$ cat src/rtl/multicycle_ctrl.sv
// Multi-cycle control unit for the 16-bit CPU: sequences fetch/decode/execute/memory/writeback
// over one shared ALU and memory port, stalling on mem_ready and counting retired instructions.
//
//   state  | meaning
//   FETCH  | read instruction at PC, load IR and PC+1 when memory is ready
//   DECODE | classify opcode; JMP and NOP complete here, HALT parks
//   EXEC   | drive ALU (R-type, ADDI, address calc, BEQ compare + branch)
//   MEM    | data read (LW) or write (SW) at ALU address, held until ready
//   WB     | write ALU result or load data to register file
//   HALT   | parked with all strobes low until RESET
module multicycle_ctrl #(
   parameter int OP_W  = 4,
   parameter int CNT_W = 16
) (
   input  logic             CLK,
   input  logic             RESET,
   input  logic [OP_W-1:0]  op,
   input  logic             zero,
   input  logic             mem_ready,
   output logic             PCWrite,
   output logic [1:0]       PCSrc,
   output logic             IRWrite,
   output logic             MemRead,
   output logic             MemWrite,
   output logic             IorD,
   output logic             RegWrite,
   output logic             MemtoReg,
   output logic             ALUSrcB,
   output logic [2:0]       ALUOp,
   output logic [2:0]       state,
   output logic             halted,
   output logic [CNT_W-1:0] retired
);

   typedef enum logic [2:0] {
      FETCH  = 3'd0,
      DECODE = 3'd1,
      EXEC   = 3'd2,
      MEM    = 3'd3,
      WB     = 3'd4,
      HALT   = 3'd5
   } state_t;

   localparam logic [OP_W-1:0] OP_ADD  = OP_W'(0);
   localparam logic [OP_W-1:0] OP_SUB  = OP_W'(1);
   localparam logic [OP_W-1:0] OP_AND  = OP_W'(2);
   localparam logic [OP_W-1:0] OP_OR   = OP_W'(3);
   localparam logic [OP_W-1:0] OP_ADDI = OP_W'(4);
   localparam logic [OP_W-1:0] OP_LW   = OP_W'(5);
   localparam logic [OP_W-1:0] OP_SW   = OP_W'(6);
   localparam logic [OP_W-1:0] OP_BEQ  = OP_W'(7);
   localparam logic [OP_W-1:0] OP_JMP  = OP_W'(8);
   localparam logic [OP_W-1:0] OP_HALT = OP_W'(15);

   state_t curState;
   state_t nextState;
   logic   retireNow;

   always_comb begin
      PCWrite   = 1'b0;
      PCSrc     = 2'd0;
      IRWrite   = 1'b0;
      MemRead   = 1'b0;
      MemWrite  = 1'b0;
      IorD      = 1'b0;
      RegWrite  = 1'b0;
      MemtoReg  = 1'b0;
      ALUSrcB   = 1'b0;
      ALUOp     = 3'd0;
      retireNow = 1'b0;
      nextState = curState;

      case (curState)
         FETCH: begin
            MemRead = 1'b1;
            if (mem_ready) begin
               IRWrite   = 1'b1;
               PCWrite   = 1'b1;
               nextState = DECODE;
            end
         end

         DECODE: begin
            case (op)
               OP_HALT: nextState = HALT;
               OP_JMP: begin
                  PCWrite   = 1'b1;
                  PCSrc     = 2'd2;
                  retireNow = 1'b1;
                  nextState = FETCH;
               end
               OP_ADD, OP_SUB, OP_AND, OP_OR,
               OP_ADDI, OP_LW, OP_SW, OP_BEQ: nextState = EXEC;
               default: begin
                  retireNow = 1'b1;
                  nextState = FETCH;
               end
            endcase
         end

         EXEC: begin
            case (op)
               OP_ADD: nextState = WB;
               OP_SUB: begin
                  ALUOp     = 3'd1;
                  nextState = WB;
               end
               OP_AND: begin
                  ALUOp     = 3'd2;
                  nextState = WB;
               end
               OP_OR: begin
                  ALUOp     = 3'd3;
                  nextState = WB;
               end
               OP_ADDI: begin
                  ALUSrcB   = 1'b1;
                  nextState = WB;
               end
               OP_LW, OP_SW: begin
                  ALUSrcB   = 1'b1;
                  nextState = MEM;
               end
               OP_BEQ: begin
                  ALUOp     = 3'd1;
                  PCWrite   = zero;
                  PCSrc     = 2'd1;
                  retireNow = 1'b1;
                  nextState = FETCH;
               end
               default: nextState = FETCH;
            endcase
         end

         MEM: begin
            IorD     = 1'b1;
            MemRead  = (op == OP_LW);
            MemWrite = (op == OP_SW);
            if (mem_ready) begin
               if (op == OP_LW) begin
                  nextState = WB;
               end else begin
                  retireNow = (op == OP_SW);
                  nextState = FETCH;
               end
            end
         end

         WB: begin
            RegWrite  = 1'b1;
            MemtoReg  = (op == OP_LW);
            retireNow = 1'b1;
            nextState = FETCH;
         end

         HALT: nextState = HALT;

         default: nextState = FETCH;
      endcase

      // Reset aborts the instruction in flight: no request or write may leak out this cycle.
      if (RESET) begin
         PCWrite  = 1'b0;
         PCSrc    = 2'd0;
         IRWrite  = 1'b0;
         MemRead  = 1'b0;
         MemWrite = 1'b0;
         IorD     = 1'b0;
         RegWrite = 1'b0;
         MemtoReg = 1'b0;
         ALUSrcB  = 1'b0;
         ALUOp    = 3'd0;
      end
   end

   always_ff @(posedge CLK) begin
      if (RESET) begin
         curState <= FETCH;
         retired  <= '0;
      end else begin
         curState <= nextState;
         if (retireNow) begin
            retired <= retired + 1'b1;
         end
      end
   end

   assign state  = curState;
   assign halted = (curState == HALT);

endmodule

$ cat config.mk
export PLATFORM = asap7
export DESIGN_NAME = multicycle_ctrl
export DESIGN_NICKNAME = d
export VERILOG_FILES = /design/src/rtl/multicycle_ctrl.sv
export SDC_FILE = /design/constraint.sdc
export NUM_CORES = 1
export LEC_CHECK = 0
export ABC_CLOCK_PERIOD_IN_PS = 420
export BUFFER_PORTS_ARGS = -buffer_cell BUFx4_ASAP7_75t_R
export CAP_MARGIN = 20
export CORE_MARGIN = 3
export CORE_UTILIZATION = 48
export CORNER = WC
export DETAILED_ROUTE_END_ITERATION = 6
export GPL_TIMING_DRIVEN = 0
export MAX_ROUTING_LAYER = M5
export PLACE_DENSITY = 0.87
export SLEW_MARGIN = 0
export SYNTH_ARGS = -nofsm -noshare
export SYNTH_HDL_FRONTEND = slang
export SYNTH_SLANG_ARGS = --single-unit
$ cat constraint.sdc
# times in ps, capacitances in fF
create_clock -name CLK -period 420 [get_ports CLK]
set_input_delay 21 -clock CLK [delete_from_list [all_inputs] [get_ports CLK]]
set_output_delay 21 -clock CLK [all_outputs]
set_load 1 [all_outputs]
$ cat asap7_excerpts/config.mk
# Excerpt of asap7/config.mk
# A value set with ?= is a default, which the design's own settings replace.
export DONT_USE_CELLS          = *x1p*_ASAP7* *xp*_ASAP7*
export DONT_USE_CELLS          += SDF* ICG*
export IO_PLACER_H             ?= M4
export IO_PLACER_V             ?= M5
export PLACE_DENSITY ?= 0.60
export MIN_ROUTING_LAYER       ?= M2
export MIN_CLK_ROUTING_LAYER   ?= M4
export MAX_ROUTING_LAYER       ?= M7
$ cat asap7_excerpts/tech.lef
# Excerpt of asap7/lef/asap7_tech_1x_201209.lef
LAYER M2
  TYPE ROUTING ;
  DIRECTION HORIZONTAL ;
  WIDTH 0.018 ;
  PITCH 0.045 0.036 ;
END M2
LAYER M3
  TYPE ROUTING ;
  DIRECTION VERTICAL ;
  PITCH 0.036 ;
  WIDTH 0.018 ;
END M3
LAYER M4
  TYPE ROUTING ;
  DIRECTION HORIZONTAL ;
  PITCH 0.048 ;
  WIDTH 0.024 ;
END M4
LAYER M5
  TYPE ROUTING ;
  DIRECTION VERTICAL ;
  PITCH 0.048 ;
  WIDTH 0.024 ;
END M5
LAYER M6
  TYPE ROUTING ;
  DIRECTION HORIZONTAL ;
  PITCH 0.064 ;
  WIDTH 0.032 ;
END M6
LAYER M7
  TYPE ROUTING ;
  DIRECTION VERTICAL ;
  PITCH 0.064 ;
  WIDTH 0.032 ;
  TYPE ROUTING ;
  DIRECTION VERTICAL ;
END M7
# Excerpt of asap7/lef/asap7sc7p5t_28_R_1x_220121a.lef
SITE asap7sc7p5t
  CLASS CORE ;
  SIZE 0.054 BY 0.270 ;
END asap7sc7p5t
$ cat asap7_excerpts/setRC.tcl
# Excerpt of asap7/setRC.tcl
# Resistance in kohm and capacitance in fF, per um of wire. Final timing uses extracted values instead.
set_layer_rc -layer M2 -resistance 4.62311E-02 -capacitance 1.84542E-01
set_layer_rc -layer M3 -resistance 3.63251E-02 -capacitance 1.53955E-01
set_layer_rc -layer M4 -resistance 2.03083E-02 -capacitance 1.89434E-01
set_layer_rc -layer M5 -resistance 1.93005E-02 -capacitance 1.71593E-01
set_layer_rc -layer M6 -resistance 1.18619E-02 -capacitance 1.76146E-01
set_layer_rc -layer M7 -resistance 1.25311E-02 -capacitance 1.47030E-01
set_wire_rc -signal -resistance 3.23151E-02 -capacitance 1.73323E-01
set_wire_rc -clock -resistance 5.13971E-02 -capacitance 1.44549E-01
$ cat asap7_excerpts/cells.lib
/* An excerpt, not the whole library; the values are those that the flow read. It holds, for a
   selection of cell families, the type with the most total area after synthesis of the first run.
   Some cells of the worst setup path after layout of the first run are included. Some of that
   path's arcs have their delay table, in full. The other tables are samples, cut to their first
   index points. All files have the units and conditions of the first. Everything else is left out.
   */
/* asap7/lib/NLDM/asap7sc7p5t_AO_RVT_SS_nldm_211120.lib.gz */
library (asap7sc7p5t_AO_RVT_SS_nldm_211120) {
  delay_model : table_lookup;
  capacitive_load_unit (1,ff);
  leakage_power_unit : "1pW";
  time_unit : "1ps";
  voltage_unit : "1V";
  nom_temperature : 100;
  nom_voltage : 0.63;
  operating_conditions (PVT_0P63V_100C) {
    process : 1;
    temperature : 100;
    voltage : 0.63;
  }
  lu_table_template (delay_template_7x7_x1) {
    variable_1 : input_net_transition;
    variable_2 : total_output_net_capacitance;
  }
  cell (AOI21x1_ASAP7_75t_R) {
    area : 0.11664;
    leakage_power () {
      value : 1808.77;
    }
    pin (Y) {
      direction : output;
      function : "(!A1 * !B) + (!A2 * !B)";
      timing () {
        related_pin : "A2";
        timing_sense : negative_unate;
        timing_type : combinational;
        cell_rise (delay_template_7x7_x1) {
          index_1 ("5, 10, 20, 40, 80, 160, 320");
          index_2 ("0.36, 0.72, 1.44, 2.88, 5.76, 11.52, 23.04");
          values ( \
            "12.5109, 14.838, 19.4455, 28.5967, 46.8341, 83.2848, 156.095", \
            "13.9075, 16.2542, 20.8773, 30.0598, 48.3105, 84.7338, 157.555", \
            "16.424, 18.8221, 23.4439, 32.6812, 50.951, 87.3792, 160.26", \
            "19.9613, 22.8421, 28.1972, 37.7186, 55.9967, 92.5412, 165.263", \
            "24.6821, 28.2825, 34.9589, 46.445, 66.3129, 102.806, 175.137", \
            "30.551, 35.4307, 43.721, 58.2718, 82.5245, 122.307, 196.061", \
            "38.846, 44.9548, 55.9164, 74.4732, 104.993, 154.73, 236.706" \
          );
        }
      }
    }
    pin (A1) {
      direction : input;
      capacitance : 1.02945;
    }
    pin (A2) {
      direction : input;
      capacitance : 0.885352;
    }
    pin (B) {
      direction : input;
      capacitance : 1.06635;
    }
  }
}
/* asap7/lib/NLDM/asap7sc7p5t_INVBUF_RVT_SS_nldm_220122.lib.gz */
library (asap7sc7p5t_INVBUF_RVT_SS_nldm_211120) {
  lu_table_template (delay_template_7x7_x1) {
    variable_1 : input_net_transition;
    variable_2 : total_output_net_capacitance;
  }
  cell (BUFx6f_ASAP7_75t_R) {
    area : 0.1458;
    pin (Y) {
      direction : output;
      function : "A";
      timing () {
        related_pin : "A";
        timing_sense : positive_unate;
        timing_type : combinational;
        cell_fall (delay_template_7x7_x1) {
          index_1 ("5, 10, 20, 40, 80, 160, 320");
          index_2 ("2.88, 5.76, 11.52, 23.04, 46.08, 92.16, 184.32");
          values ( \
            "23.4347, 26.8166, 32.4494, 42.4492, 61.4884, 99.0754, 174.014", \
            "25.3251, 28.6431, 34.2268, 44.2316, 63.2571, 100.827, 175.808", \
            "28.8082, 32.1925, 37.8381, 47.8333, 66.8814, 104.484, 179.415", \
            "35.6888, 39.0962, 44.7122, 54.6717, 73.7153, 111.175, 186.126", \
            "45.8207, 49.4843, 55.4354, 65.6246, 84.6795, 122.125, 197.015", \
            "59.1864, 63.2342, 69.599, 80.1976, 99.4632, 136.81, 211.456", \
            "76.2117, 80.7925, 87.8708, 99.0524, 118.571, 156.154, 230.7" \
          );
        }
      }
    }
    pin (A) {
      direction : input;
      capacitance : 1.11924;
    }
  }
  cell (INVx1_ASAP7_75t_R) {
    area : 0.04374;
    leakage_power () {
      value : 707.158;
    }
    pin (Y) {
      direction : output;
      function : "!A";
    }
    pin (A) {
      direction : input;
      capacitance : 0.578766;
    }
  }
}
/* asap7/lib/NLDM/asap7sc7p5t_SEQ_RVT_SS_nldm_220123.lib */
library (asap7sc7p5t_SEQ_RVT_SS_nldm_220123) {
  power_lut_template (passive_power_template_7x1) {
    variable_1 : input_transition_time;
  }
  cell (DFFHQNx1_ASAP7_75t_R) {
    area : 0.2916;
    leakage_power () {
      value : 3148.24;
    }
    pin (QN) {
      direction : output;
      function : "IQN";
    }
    pin (CLK) {
      direction : input;
      capacitance : 0.446638;
      internal_power () {
        when : "(!D * !QN)";
        fall_power (passive_power_template_7x1) {
          index_1 ("5, 10, 20");
          values ( \
            "0.451302, 0.449199, 0.445102" \
          );
        }
      }
    }
    pin (D) {
      direction : input;
      capacitance : 0.524726;
    }
    ff (IQN,IQNN) {
      clocked_on : "CLK";
      next_state : "!D";
    }
  }
}
/* asap7/lib/NLDM/asap7sc7p5t_SIMPLE_RVT_SS_nldm_211120.lib.gz */
library (asap7sc7p5t_SIMPLE_RVT_SS_nldm_211120) {
  lu_table_template (delay_template_7x7_x1) {
    variable_1 : input_net_transition;
    variable_2 : total_output_net_capacitance;
  }
  cell (AND3x1_ASAP7_75t_R) {
    area : 0.08748;
    leakage_power () {
      value : 1507.8;
    }
    pin (Y) {
      direction : output;
      function : "(A * B * C)";
    }
    pin (A) {
      direction : input;
      capacitance : 0.548668;
    }
    pin (B) {
      direction : input;
      capacitance : 0.511133;
    }
    pin (C) {
      direction : input;
      capacitance : 0.510343;
    }
  }
  cell (OR3x1_ASAP7_75t_R) {
    area : 0.08748;
    leakage_power () {
      value : 1201.74;
    }
    pin (Y) {
      direction : output;
      function : "(A) + (B) + (C)";
      timing () {
        related_pin : "C";
        timing_sense : positive_unate;
        timing_type : combinational;
        cell_fall (delay_template_7x7_x1) {
          index_1 ("5, 10, 20, 40, 80, 160, 320");
          index_2 ("0.72, 1.44, 2.88, 5.76, 11.52, 23.04, 46.08");
          values ( \
            "43.1336, 48.6578, 57.6897, 73.1781, 101.795, 157.706, 269.092", \
            "44.2832, 49.8127, 58.8612, 74.3498, 102.966, 158.86, 270.26", \
            "46.2898, 51.8108, 60.8392, 76.32, 104.954, 160.882, 272.265", \
            "49.9615, 55.4759, 64.4735, 79.9924, 108.598, 164.506, 275.89", \
            "55.8616, 61.5917, 70.8082, 86.4769, 115.17, 171.063, 282.463", \
            "63.9555, 70.0792, 79.7669, 95.8531, 124.937, 181.136, 292.48", \
            "75.9836, 82.5547, 92.858, 109.67, 139.301, 195.703, 307.468" \
          );
        }
      }
    }
    pin (A) {
      direction : input;
      capacitance : 0.549179;
    }
    pin (B) {
      direction : input;
      capacitance : 0.510903;
    }
    pin (C) {
      direction : input;
      capacitance : 0.511424;
    }
  }
}
; Word level (Yosys, flattened, before mapping)
; Index checks and enable logic that the tools add are counted.
[classes]
add_sub_neg = 1
n_eq_ne = 16
muxes = 38
reduce_logical = 9
[ops]
columns = operator, n
row1 = $mux 1, 23
row2 = $add 16x1->16 const B, 1
row3 = $eq 4x3->1 const B, 4
row4 = $pmux 3 s5, 1
row5 = $mux 3, 4
row6 = $pmux 3 s2, 2
row7 = $reduce_or 9->1, 1
row8 = $eq 4x2->1 const B, 2
row9 = $eq 4x4->1 const B, 2
row10 = $reduce_or 8->1, 1
row11 = $eq 3x2->1 const B, 2
row12 = $eq 3x3->1 const B, 2
row13 = $mux 2, 3
row14 = $pmux 2 s3, 1
row15 = $reduce_or 5->1, 1
row16 = $eq 4x1->1 const B, 1
row17 = $logic_not 4->1, 1
row18 = $ne 2x2->1 const B, 2
row19 = $pmux 1 s4, 1
row20 = $pmux 2 s2, 1
row21 = $reduce_or 2->1, 2
row22 = $eq 3x1->1 const B, 1
row23 = $logic_not 3->1, 1
row24 = $pmux 1 s3, 1
row25 = other kinds (3), 3
[totals]
ff_bits = 19
inputBits = 8
out_inout_bits = 33
wordCells = 66

; Depth between registers and ports, before layout
; Gate-level depths: netlist of the first run.
[depth]
depth_word = 5
mapped_depth = 8
ltp_nobuf = 5

; Least setup slack after synthesis of the first run
; No wires, ideal clock.
[synth_timing]
path_type = flip-flop to flip-flop
startpoint = register retired[1]
endpoint = register retired[10]
setup_ps = 29.9
t_arrival_ps = 418.2
required_ps = 390.1
setup_slack_ps = -28.1
path_stages_with_launch = 7
path_buffers = 1
synth_period_minus_slack_ps = 448.1
cell_sequence = DFFHQNx1 > OR4x2 > OR4x2 > BUFx6f > OR4x1 > OR3x1 > AOI21x1
[synth_via]
elab_chain_cells = 1
[synth_lines]
columns = element, line
row1 = start: declaration, 32  ; output logic [CNT_W-1:0] retired
row2 = start signal: assignment, 183  ; retired <= retired + 1'b1;
row3 = $add 16x1->16, 183
; Every way passes these cells.
; A chain may end at the register's enable or synchronous reset.

; Worst setup path after layout of the first run
; Same ends and word-level chain as after synthesis.

; Use of the excerpt's cells after synthesis of the first run
[synth_cell_usage]
columns = cell_type, n, area_um2
row1 = DFFHQNx1, 19, 5.540
row2 = AND3x1, 11, 0.962
row3 = INVx1, 22, 0.962
row4 = AOI21x1, 8, 0.933
row5 = OR3x1, 10, 0.875
row6 = BUFx6f, 1, 0.146
row7 = types not in the excerpt (25), 95, 9.754
row8 = total, 166, 19.173

; Worst setup path after layout of the first run, arc by arc
; Loads are pin plus wire capacitance. Wire resistance can move a delay away from a plain table lookup.
[layout_launch]
path_type = flip-flop to flip-flop
launch_clk_at_ps = 69.6
[layout_path_arcs]
columns = cell_type, pins, edge_in_out, input_wire_delay_ps, in_slew_ps, load_cap_fF, cell_delay_ps
row1 = DFFHQNx1, CLK -> QN, rise -> fall, 0.0, 56.2, 1.41, 93.4
row2 = OR4x2, C -> Y, fall -> fall, 0.1, 39.5, 1.38, 75.4
row3 = OR4x2, A -> Y, fall -> fall, 0.1, 26.9, 1.99, 70.6
row4 = BUFx6f, A -> Y, fall -> fall, 0.3, 31.0, 3.96, 33.7
row5 = OR4x1, C -> Y, fall -> fall, 0.4, 14.6, 1.39, 63.5
row6 = OR3x1, C -> Y, fall -> fall, 0.1, 30.1, 1.03, 50.5
row7 = AOI21x1, A2 -> Y, fall -> rise, 0.1, 21.9, 0.62, 18.5
[layout_path_end]
t_arrival_ps = 476.4
required_ps = 466.3
setup_slack_ps = -10.1

==> flow_metrics.env, run 1 <==
export IMPL_status="finished, violations left"
export IMPL_violations="negative setup slack"
export IMPL_wl_m4_um=54
export IMPL_wl_m2_um=176
export IMPL_area_delta_synth_final_pct=46.16
export IMPL_p_clk_frac=0.293
export IMPL_ant_nets=0
export IMPL_async_flop_share=0
export IMPL_worstReg2RegEnd="retired[10]$_SDFFE_PP0P_"
export IMPL_cts_sinks=19
export IMPL_cts_tree="done"
export IMPL_die_x_um=12.32
export IMPL_post_route_period_util=1.024
export IMPL_min_path_type="input pin to flip-flop"
export IMPL_synth_distinct_cells=31
export IMPL_yosysSeqAreaShare=0.2890
export IMPL_core_area_um2=37.21
export IMPL_grt_pass1_vias=1780
export IMPL_cts_clk_slew_worst_paths_ps=56
export IMPL_cp_endpoint="retired[10]$_SDFFE_PP0P_"
export IMPL_drc=0
export IMPL_initial_core_util=0.5153
export IMPL_startpoint_type="flip-flop"
export IMPL_cts_root_buf="BUFx2"
export IMPL_worstPathRequired_ps=466
export IMPL_n_antenna_cell=0
export IMPL_m3_length_um=289
export IMPL_tightest_slew_ps=95.15
export IMPL_arrival_ps=476
export IMPL_path_class="flip-flop to flip-flop"
export IMPL_p_leak_uw=0.4536
export IMPL_pre_cts_ws_ps=-38.05
export IMPL_crit_start="retired[1]$_SDFFE_PP0P_"
export IMPL_num_vias=1836
export IMPL_finalNetCount=251
export IMPL_gp_congestion=0.5629
export IMPL_yosys_warnings=1
export IMPL_power_uw=92.71
export IMPL_postSynthAreaPerCell_um2=0.1155
export IMPL_finalMaxSlewViolations=0
export IMPL_fin_skew_ps=7.382
export IMPL_fmax_mhz=2325
export IMPL_grt_overflow=0
export IMPL_cts_buffer_depth=2
export IMPL_multi_input_area_um2=11.50
export IMPL_nFillCells=169
export IMPL_hold_violations=0
export IMPL_die_h_um=12.32
export IMPL_htreeDepth=1
export IMPL_crit_path_end_kind="flip-flop"
export IMPL_p_switching_uw=24.74
export IMPL_fin_hold_ws_ps=7.492
export IMPL_fin_cells=286
export IMPL_dr_pass1_iters=4
export IMPL_rrSetupSlack_ps=-10
export IMPL_clk_latency_ps=70
export IMPL_synthesis_area_um2=19.17
export IMPL_hpwl_um=413.4
export IMPL_routed_wl_um=541
export IMPL_worst_slack_ps=-10.14
export IMPL_io_buffers=39
export IMPL_fin_util=0.7531
export IMPL_dp_cells=249
export IMPL_drive_gt1_frac=0.5124
export IMPL_powerDensity_mw_per_mm2=3308
export IMPL_path_max_fanout=5
export IMPL_syn_inst=166
export IMPL_cts_buffers=3
export IMPL_seq_area_um2=5.540
export IMPL_reg2reg_depth=6
export IMPL_synth_ff_type="DFFHQNx1"
export IMPL_ys_ff_latch=19
export IMPL_power_internal_uw=67.52
export IMPL_comb_power_share=0.240
export IMPL_p_seq_frac=0.467
export IMPL_avgRoutedWirePerCell_um=1.892
export IMPL_setup_violations_final=7
export IMPL_rows=22
export IMPL_vdd_drop_max_uv=1299
export IMPL_min_period_ps=430.1
export IMPL_via_per_inst=6.420
export IMPL_die_area_um2=151.8
export IMPL_grt_setup_unrepaired="true"
export IMPL_grt_total_usage=0.05482
export IMPL_final_cell_mix="36 x BUFx2, 36 x BUFx4, 21 x INVx1"
export IMPL_r2r_start="retired[1]$_SDFFE_PP0P_"
export IMPL_cap_violations=0
export IMPL_p_sw_frac=0.2668
export IMPL_dr_first_iter_drc_count=51
export IMPL_io_pins=41
export IMPL_syn_nets=174
export IMPL_grt_pass1_wl_um=845
export IMPL_grt_max_degree=12
export IMPL_slew_headroom=0.7026
through the flow:
stage	setup TNS (ps)	instance area, um2
finish	-21.59	28.02
global route	-179.5	28.02
CTS	-5.494	27.61
detailed placement	-289.0	24.49
global placement	-195.0	24.49
floorplan	-45.63	19.23
sequential cells by signal, indices dropped and copies added, names as in the netlist:
register / cells
retired: 16
state: 3
synth_stat cells, types with 2 or more instances:
| library cell | count | share of area |
|---|---|---|
| INVx1 | 22 | 0.050 |
| DFFHQNx1 | 19 | 0.29 |
| AND3x1 | 11 | 0.050 |
| BUFx2 | 11 | 0.042 |
| OR3x1 | 10 | 0.046 |
| AO21x1 | 9 | 0.041 |
| NOR2x1 | 9 | 0.041 |
| AOI21x1 | 8 | 0.049 |
| OR4x1 | 8 | 0.043 |
| AND2x2 | 7 | 0.032 |
| NAND2x1 | 6 | 0.027 |
| OAI21x1 | 6 | 0.037 |
| OA211x2 | 5 | 0.030 |
| AOI211x1 | 4 | 0.037 |
| OR4x2 | 4 | 0.024 |
| AND4x1 | 3 | 0.016 |
| AND5x1 | 3 | 0.018 |
| OR2x2 | 3 | 0.014 |
| AO221x1 | 2 | 0.015 |
| BUFx3 | 2 | 0.0091 |
| INVx2 | 2 | 0.0061 |
| OA21x2 | 2 | 0.011 |
| XNOR2x2 | 2 | 0.017 |
logic make-up after synthesis:
kind of cell    count (synthesis)  synth area share
compound gates                 39            0.2494
xor+xnor                        2           0.01673
buf+inv                        40            0.1247
flops                          19            0.2890
other cells                     1          0.002281
simple gates                   65            0.3179
routing by layer:
metal,global-route usage,share of wire
M2,0.07520,0.33
M3,0.09783,0.53
M4,0.02050,0.10
M5,0.008289,0.039
M6,-,0
M7,-,0
area by class of cell:
cell class                 instances  share of cell area
buffer                            14             0.04527
clock buffer                       4             0.01509
inverter                          25             0.04162
multi-input combinational        106              0.4105
sequential                        19              0.1977
tap                               44             0.04579
tie                                1            0.001561
timing repair buffer              73              0.2425
how the worst min path moves through the flow:
stage          start                    end  slack (ps)  cells past startpoint
2_1_floorplan  RESET  state[2]$_SDFFE_PP0P_          15                      1
3_3_place_gp   RESET  state[2]$_SDFFE_PP0P_          55                      2
3_5_place_dp   RESET  state[2]$_SDFFE_PP0P_          56                      2
4_1_cts        op[3]  state[2]$_SDFFE_PP0P_           3                      3
5_1_grt        op[3]  state[2]$_SDFFE_PP0P_           5                      3
6_report       op[3]  state[2]$_SDFFE_PP0P_           7                      3
power by group through the flow:
| stage | Sequential [uW] | Clock [uW] | Combinational, uW |
|---|---|---|---|
| finish | 43.3 | 27.2 | 22.2 |
| global route | 43.4 | 28.3 | 23.2 |
| CTS | 43.3 | 27.1 | 21.5 |
| detailed placement | 45.4 | 0 | 17.1 |
| global placement | 45.4 | 0 | 16.8 |
| floorplan | 45.3 | 0 | 11.2 |
worst max-delay path, cell delays in order, from the launching register on:
cell and delay (ps):
DFFHQNx1 93, OR4x2 75, OR4x2 71, BUFx6f 34, OR4x1 64, OR3x1 50, AOI21x1 18
repair_timing:
| item | 4_1_cts | 5_1_grt |
|---|---|---|
| gates resized for setup | 10 | 4 |
| setup buffers | 25 | 6 |
| endpoints found under the setup margin | 19 | 20 |
| pin swaps | 12 | 10 |
| hold endpoints to repair | 1 | 0 |
| hold buffers | 3 | 0 |
(Power assumes the default switching activity.)
==> run 2, diff against run 1 <==
Settings changed: CORE_MARGIN 3 to default.
==> run 2 against run 1 <==
  * The run still ends with negative setup slack unresolved
  * Sequential share of layout area is 0.60 points lower
  * Clock skew is 1.6 ps higher
  * Clock power hardly changed
  * Final cell count is 1.4% higher
  * Global-route usage is 4.8 points higher
  * Worst hold slack better by 9.5 ps
  * Cell area is 3.1% higher
  * Critical endpoint is now retired[13]$_SDFFE_PP0P_
  * Highest routed layer unchanged
==> flow_metrics.env, run 2 (synthesis results as in run 1) <==
export IMPL_status="finished, violations left"
export IMPL_violations="negative setup slack"
export IMPL_drive_gt1_frac=0.5246
export IMPL_pre_cts_ws_ps=-35.89
export IMPL_ant_nets=0
export IMPL_worstPathRequired_ps=469
export IMPL_arrival_ps=486
export IMPL_nFillCells=184
export IMPL_hold_depth=4
export IMPL_cts_tree="done"
export IMPL_vdd_drop_max_uv=1482
export IMPL_fin_util=0.7429
export IMPL_path_max_fanout=6
export IMPL_p_leak_uw=0.4758
export IMPL_initial_core_util=0.4929
export IMPL_die_area_um2=69.22
export IMPL_setup_violations_final=7
export IMPL_avgRoutedWirePerCell_um=1.714
export IMPL_largest_reg_flops=16
export IMPL_worst_slack_ps=-17.35
export IMPL_gr_usage_m2=0.1624
export IMPL_finalNetCount=253
export IMPL_min_from="mem_ready"
export IMPL_finalSetupTns_ps=-61.69
export IMPL_dr_pass1_iters=3
export IMPL_fin_skew_ps=8.990
export IMPL_grt_overflow=0
export IMPL_min_period_ps=437.3
export IMPL_cts_clk_slew_worst_paths_ps=57
export IMPL_finalMaxSlewViolations=0
export IMPL_path_class="flip-flop to flip-flop"
export IMPL_m4_usage=0.02317
export IMPL_whs_endpoint="state[2]$_SDFFE_PP0P_"
export IMPL_dr_first_iter_drc_count=33
export IMPL_power_uw=95.44
export IMPL_drc=0
export IMPL_reg2reg_depth=6
export IMPL_cts_buffer_depth=2
export IMPL_io_buffers=39
export IMPL_hold_violations=0
export IMPL_final_cell_mix="36 x BUFx4, 34 x BUFx2, 21 x INVx1"
export IMPL_area_delta_synth_final_pct=50.72
export IMPL_tightest_slew_ps=105.6
export IMPL_powerDensity_mw_per_mm2=3303
export IMPL_r2r_start="retired[0]$_SDFFE_PP0P_"
export IMPL_final_common_cell="BUFx4"
export IMPL_die_x_um=8.320
export IMPL_post_route_period_util=1.041
export IMPL_core_area_um2=38.90
export IMPL_clk_latency_ps=70
export IMPL_cpPeakStageDelay_ps=102
export IMPL_hpwl_um=308.5
export IMPL_rows=23
export IMPL_cap_violations=0
export IMPL_slowest_stage="DFFHQNx1"
export IMPL_top_register="retired"
export IMPL_grtUsagem3=0.1736
export IMPL_die_h_um=8.320
export IMPL_gp_congestion=0.5720
export IMPL_routed_wl_um=497
export IMPL_fmax_mhz=2287
export IMPL_slew_headroom=0.6701
export IMPL_worstReg2RegEnd="retired[13]$_SDFFE_PP0P_"
export IMPL_seq_area_um2=5.540
export IMPL_num_vias=1860
export IMPL_cts_root_buf="BUFx2"
export IMPL_startpoint_type="flip-flop"
export IMPL_grt_setup_unrepaired="true"
export IMPL_min_path_type="input pin to flip-flop"
export IMPL_n_antenna_cell=0
export IMPL_via_per_inst=6.414
export IMPL_grt_total_usage=0.1024
export IMPL_grt_pass1_vias=1692
export IMPL_crit_start="retired[0]$_SDFFE_PP0P_"
export IMPL_rrSetupSlack_ps=-17
export IMPL_crit_top_cell="OR4x2"
export IMPL_cts_sinks=19
export IMPL_grt_pass1_wl_um=714
export IMPL_cts_buffers=3
export IMPL_crit_path_end_kind="flip-flop"
export IMPL_grt_busiest_layer="M3"
export IMPL_grt_max_degree=12
export IMPL_htreeDepth=1
export IMPL_multi_input_area_um2=11.80
export IMPL_io_pins=41
export IMPL_path_cells="OR4x2, OR4x2, BUFx6f, OR4x1, OR3x1, AOI21x1"
-- run 2: cell count changes in the layout (fill, tap and decap cells not counted), moves of 2 or more --
| cell | change |
|---|---|
| BUFx2 | -2 |
| NAND2x2 | +2 |
| AND2x2 | -2 |
| BUFx6f | +3 |
| AND2x4 | +2 |
| NAND2x1 | -2 |
-- run 2: worst max-delay path by stage --
stage	to	cells past startpoint
after detailed placement	retired[13]$_SDFFE_PP0P_	6
after floorplan	retired[13]$_SDFFE_PP0P_	6
final	retired[13]$_SDFFE_PP0P_	6
after global placement	retired[13]$_SDFFE_PP0P_	6
after global routing	retired[13]$_SDFFE_PP0P_	6
after CTS	retired[13]$_SDFFE_PP0P_	6
-- run 2: layout make-up --
cell class / count / share of cell area
tap: 46 / 0.04642
tie: 1 / 0.001514
timing repair buffer: 78 / 0.2614
clock buffer: 4 / 0.01463
sequential: 19 / 0.1917
inverter: 25 / 0.04036
buffer: 11 / 0.03582
multi-input combinational: 106 / 0.4082
-- run 2: where the power goes --
part           internal, uW  switching [uW]
clock network          13.6            13.4
registers              42.7           0.682
logic                  13.2            11.3
-- run 2: timing repair --
item | in CTS | in global routing
setup buffers | 19 | 15
pin swaps | 12 | 18
setup endpoints to repair | 18 | 17
hold endpoints to repair | 1 | 0
hold buffers | 3 | 0
gates cloned | 0 | 2
resized for setup | 9 | 19
-- run 2: metrics by stage --
step | std cells | hold slack [ps] | instance area [um2]
3_5_place_dp | 251 | 56.57 | 24.55
3_3_place_gp | 251 | 55.50 | 24.55
5_1_grt | 290 | 13.68 | 28.90
2_1_floorplan | 166 | 14.66 | 19.23
6_report | 290 | 16.96 | 28.90
4_1_cts | 275 | 13.14 | 27.09
-- run 2: layer usage --
metal / vias up / wire [um] / share of wire
M1: 732 / - / -
M3: 126 / 267 / 0.54
M5: 0 / 15 / 0.030
M2: 976 / 174 / 0.35
M7: - / 0 / 0
M6: 0 / 0 / 0
M4: 26 / 40 / 0.080
-- run 2: worst max-delay path: cells and delay by family, from the launching register on --
family / cells / cell delay (ps)
AND/OR/NAND/NOR: 4 / 263
flip-flops: 1 / 102
buffers and inverters: 1 / 35
AO/OA/AOI/OAI: 1 / 18
==> run 3, diff against run 2 <==
Settings changed: CORE_ASPECT_RATIO from default to 1.25.
==> run 3 against run 2 <==
  * The run still ends with negative setup slack unresolved
  * Power is 11% lower
  * Routed wire length down 11%
  * Critical path depth shrank 1
  * Die area rose by 0.21%
  * Critical path type is now flip-flop to primary output
  * Register-to-register slack improved by 11 ps
==> flow_metrics.env, run 3 (synthesis results as in run 1) <==
export IMPL_status="finished, violations left"
export IMPL_violations="negative setup slack"
export IMPL_cts_sinks=19
export IMPL_cpPeakStageDelay_ps=114
export IMPL_min_from="mem_ready"
export IMPL_final_area_um2=27.75
export IMPL_p_clk_frac=0.236
export IMPL_n_antenna_cell=0
export IMPL_finalNetCount=248
export IMPL_slowest_stage="DFFHQNx1"
export IMPL_power_uw=84.94
export IMPL_worstPathRequired_ps=399
export IMPL_p_switching_uw=23.36
export IMPL_cts_buffers=3
export IMPL_grt_setup_unrepaired="true"
export IMPL_routed_wl_um=441
export IMPL_grt_pass1_vias=1698
export IMPL_initial_core_util=0.5058
export IMPL_io_buffers=39
export IMPL_largest_reg_flops=16
export IMPL_io_pins=41
export IMPL_cts_clk_slew_worst_paths_ps=49
export IMPL_post_route_period_util=1.016
export IMPL_drc=0
export IMPL_min_path_type="input pin to flip-flop"
export IMPL_die_x_um=7.652
export IMPL_startpoint_type="flip-flop"
export IMPL_p_sw_frac=0.2750
export IMPL_p_leak_uw=0.4498
export IMPL_rrSetupSlack_ps=-6
export IMPL_cts_root_buf="BUFx2"
export IMPL_gp_congestion=0.5727
export IMPL_fin_hold_ws_ps=17.99
export IMPL_final_cell_mix="35 x BUFx4, 32 x BUFx2, 21 x INVx1"
export IMPL_path_max_fanout=5
export IMPL_r2r_start="state[2]$_SDFFE_PP0P_"
export IMPL_power_internal_uw=61.13
export IMPL_rows=25
export IMPL_p_seq_frac=0.510
export IMPL_die_h_um=9.065
export IMPL_min_period_ps=426.8
export IMPL_grt_total_usage=0.09872
export IMPL_path_cells="BUFx3, AND3x2, AND2x2, AND5x1, BUFx4"
export IMPL_finalMaxSlewViolations=0
export IMPL_drive_gt1_frac=0.5021
export IMPL_ant_nets=0
export IMPL_dr_pass1_iters=2
export IMPL_fmax_mhz=2343
export IMPL_hpwl_um=309.2
export IMPL_whs_endpoint="state[2]$_SDFFE_PP0P_"
export IMPL_comb_power_share=0.254
export IMPL_hold_violations=0
export IMPL_cap_violations=0
export IMPL_path_class="flip-flop to primary output"
export IMPL_setup_violations_final=5
export IMPL_area_delta_synth_final_pct=44.71
export IMPL_grt_overflow=0
export IMPL_vdd_drop_max_uv=2068
export IMPL_grt_pass1_wl_um=691
export IMPL_clk_latency_ps=68
export IMPL_core_area_um2=37.91
export IMPL_place_area_um2=24.67
export IMPL_avgRoutedWirePerCell_um=1.526
export IMPL_cts_tree="done"
export IMPL_slew_headroom=0.7084
export IMPL_tightest_slew_ps=93.31
export IMPL_htreeDepth=1
export IMPL_die_area_um2=69.37
export IMPL_via_per_inst=6.367
export IMPL_worstReg2RegEnd="retired[1]$_SDFFE_PP0P_"
export IMPL_crit_path_end_kind="primary output"
export IMPL_hold_depth=4
export IMPL_cts_buffer_depth=2
export IMPL_worst_slack_ps=-6.826
export IMPL_final_common_cell="BUFx4"
export IMPL_fin_skew_ps=5.988
export IMPL_reg2reg_depth=7
export IMPL_dr_first_iter_drc_count=26
export IMPL_finalSetupTns_ps=-21.66
export IMPL_grt_max_degree=11
export IMPL_arrival_ps=406
export IMPL_powerDensity_mw_per_mm2=3061
export IMPL_top_register="retired"
export IMPL_num_vias=1840
-- run 3: power groups by stage --
| stage | combinational (uW) | sequential, uW | clock (uW) |
|---|---|---|---|
| 6_report | 21.6 | 43.3 | 20.0 |
| 5_1_grt | 22.4 | 43.4 | 21.7 |
| 4_1_cts | 19.5 | 43.3 | 20.5 |
| 3_5_place_dp | 16.8 | 45.4 | 0 |
| 3_3_place_gp | 16.8 | 45.4 | 0 |
| 2_1_floorplan | 11.2 | 45.3 | 0 |
-- run 3: metrics by stage --
step / util / instances / worst slack (ps)
6_report: 0.7319 / 289 / -6.826
5_1_grt: 0.7319 / 289 / -18.24
4_1_cts: 0.7054 / 281 / -8.925
3_5_place_dp: 0.6508 / 255 / -38.04
3_3_place_gp: 0.6508 / 255 / -35.87
2_1_floorplan: - / 166 / -21.66
-- run 3: layout make-up --
type	count	area [um2]
repair buffers	74	6.867
flip-flops and latches	19	5.540
fillers	173	10.16
clock buffers	4	0.2916
plain buffers	10	0.9623
inverters	25	1.196
multi-input cells	106	11.39
well taps	50	1.458
tie cells	1	0.04374
-- run 3: worst max-delay path by stage --
stage          depth (start not counted)  slack [ps]               startpoint                        to
6_report                               5          -7    state[0]$_SDFFE_PP0P_                  MemtoReg
4_1_cts                                5          -9    state[0]$_SDFFE_PP0P_                   PCWrite
3_5_place_dp                           6         -38  retired[1]$_SDFFE_PP0P_  retired[13]$_SDFFE_PP0P_
5_1_grt                                5         -18    state[0]$_SDFFE_PP0P_                   PCWrite
3_3_place_gp                           6         -36  retired[1]$_SDFFE_PP0P_  retired[13]$_SDFFE_PP0P_
2_1_floorplan                          6         -22  retired[1]$_SDFFE_PP0P_  retired[13]$_SDFFE_PP0P_
-- run 3: critical path, delay by kind of cell, from the launching register on --
family / cells / cell delay, ps
AND/OR/NAND/NOR: 3 / 142
buffers and inverters: 2 / 81
flip-flops: 1 / 114
-- run 3: routing by layer --
layer	vias to the layer above	share of wire	wire, um	track usage
M4	30	0.077	34	0.02087
M5	0	0.052	23	0.03096
M2	965	0.32	143	0.1409
M7	-	0	0	-
M6	0	0	0	-
M3	123	0.54	239	0.1729
M1	722	-	-	-
-- run 3: repair_timing --
| item | CTS | global route |
|---|---|---|
| endpoints found under the setup margin | 18 | 17 |
| hold buffers | 3 | 0 |
| setup buffers | 20 | 11 |
| resized for setup | 3 | 17 |
| endpoints found under the hold margin | 1 | 0 |
| cloned | 0 | 1 |
| pin swaps | 9 | 16 |
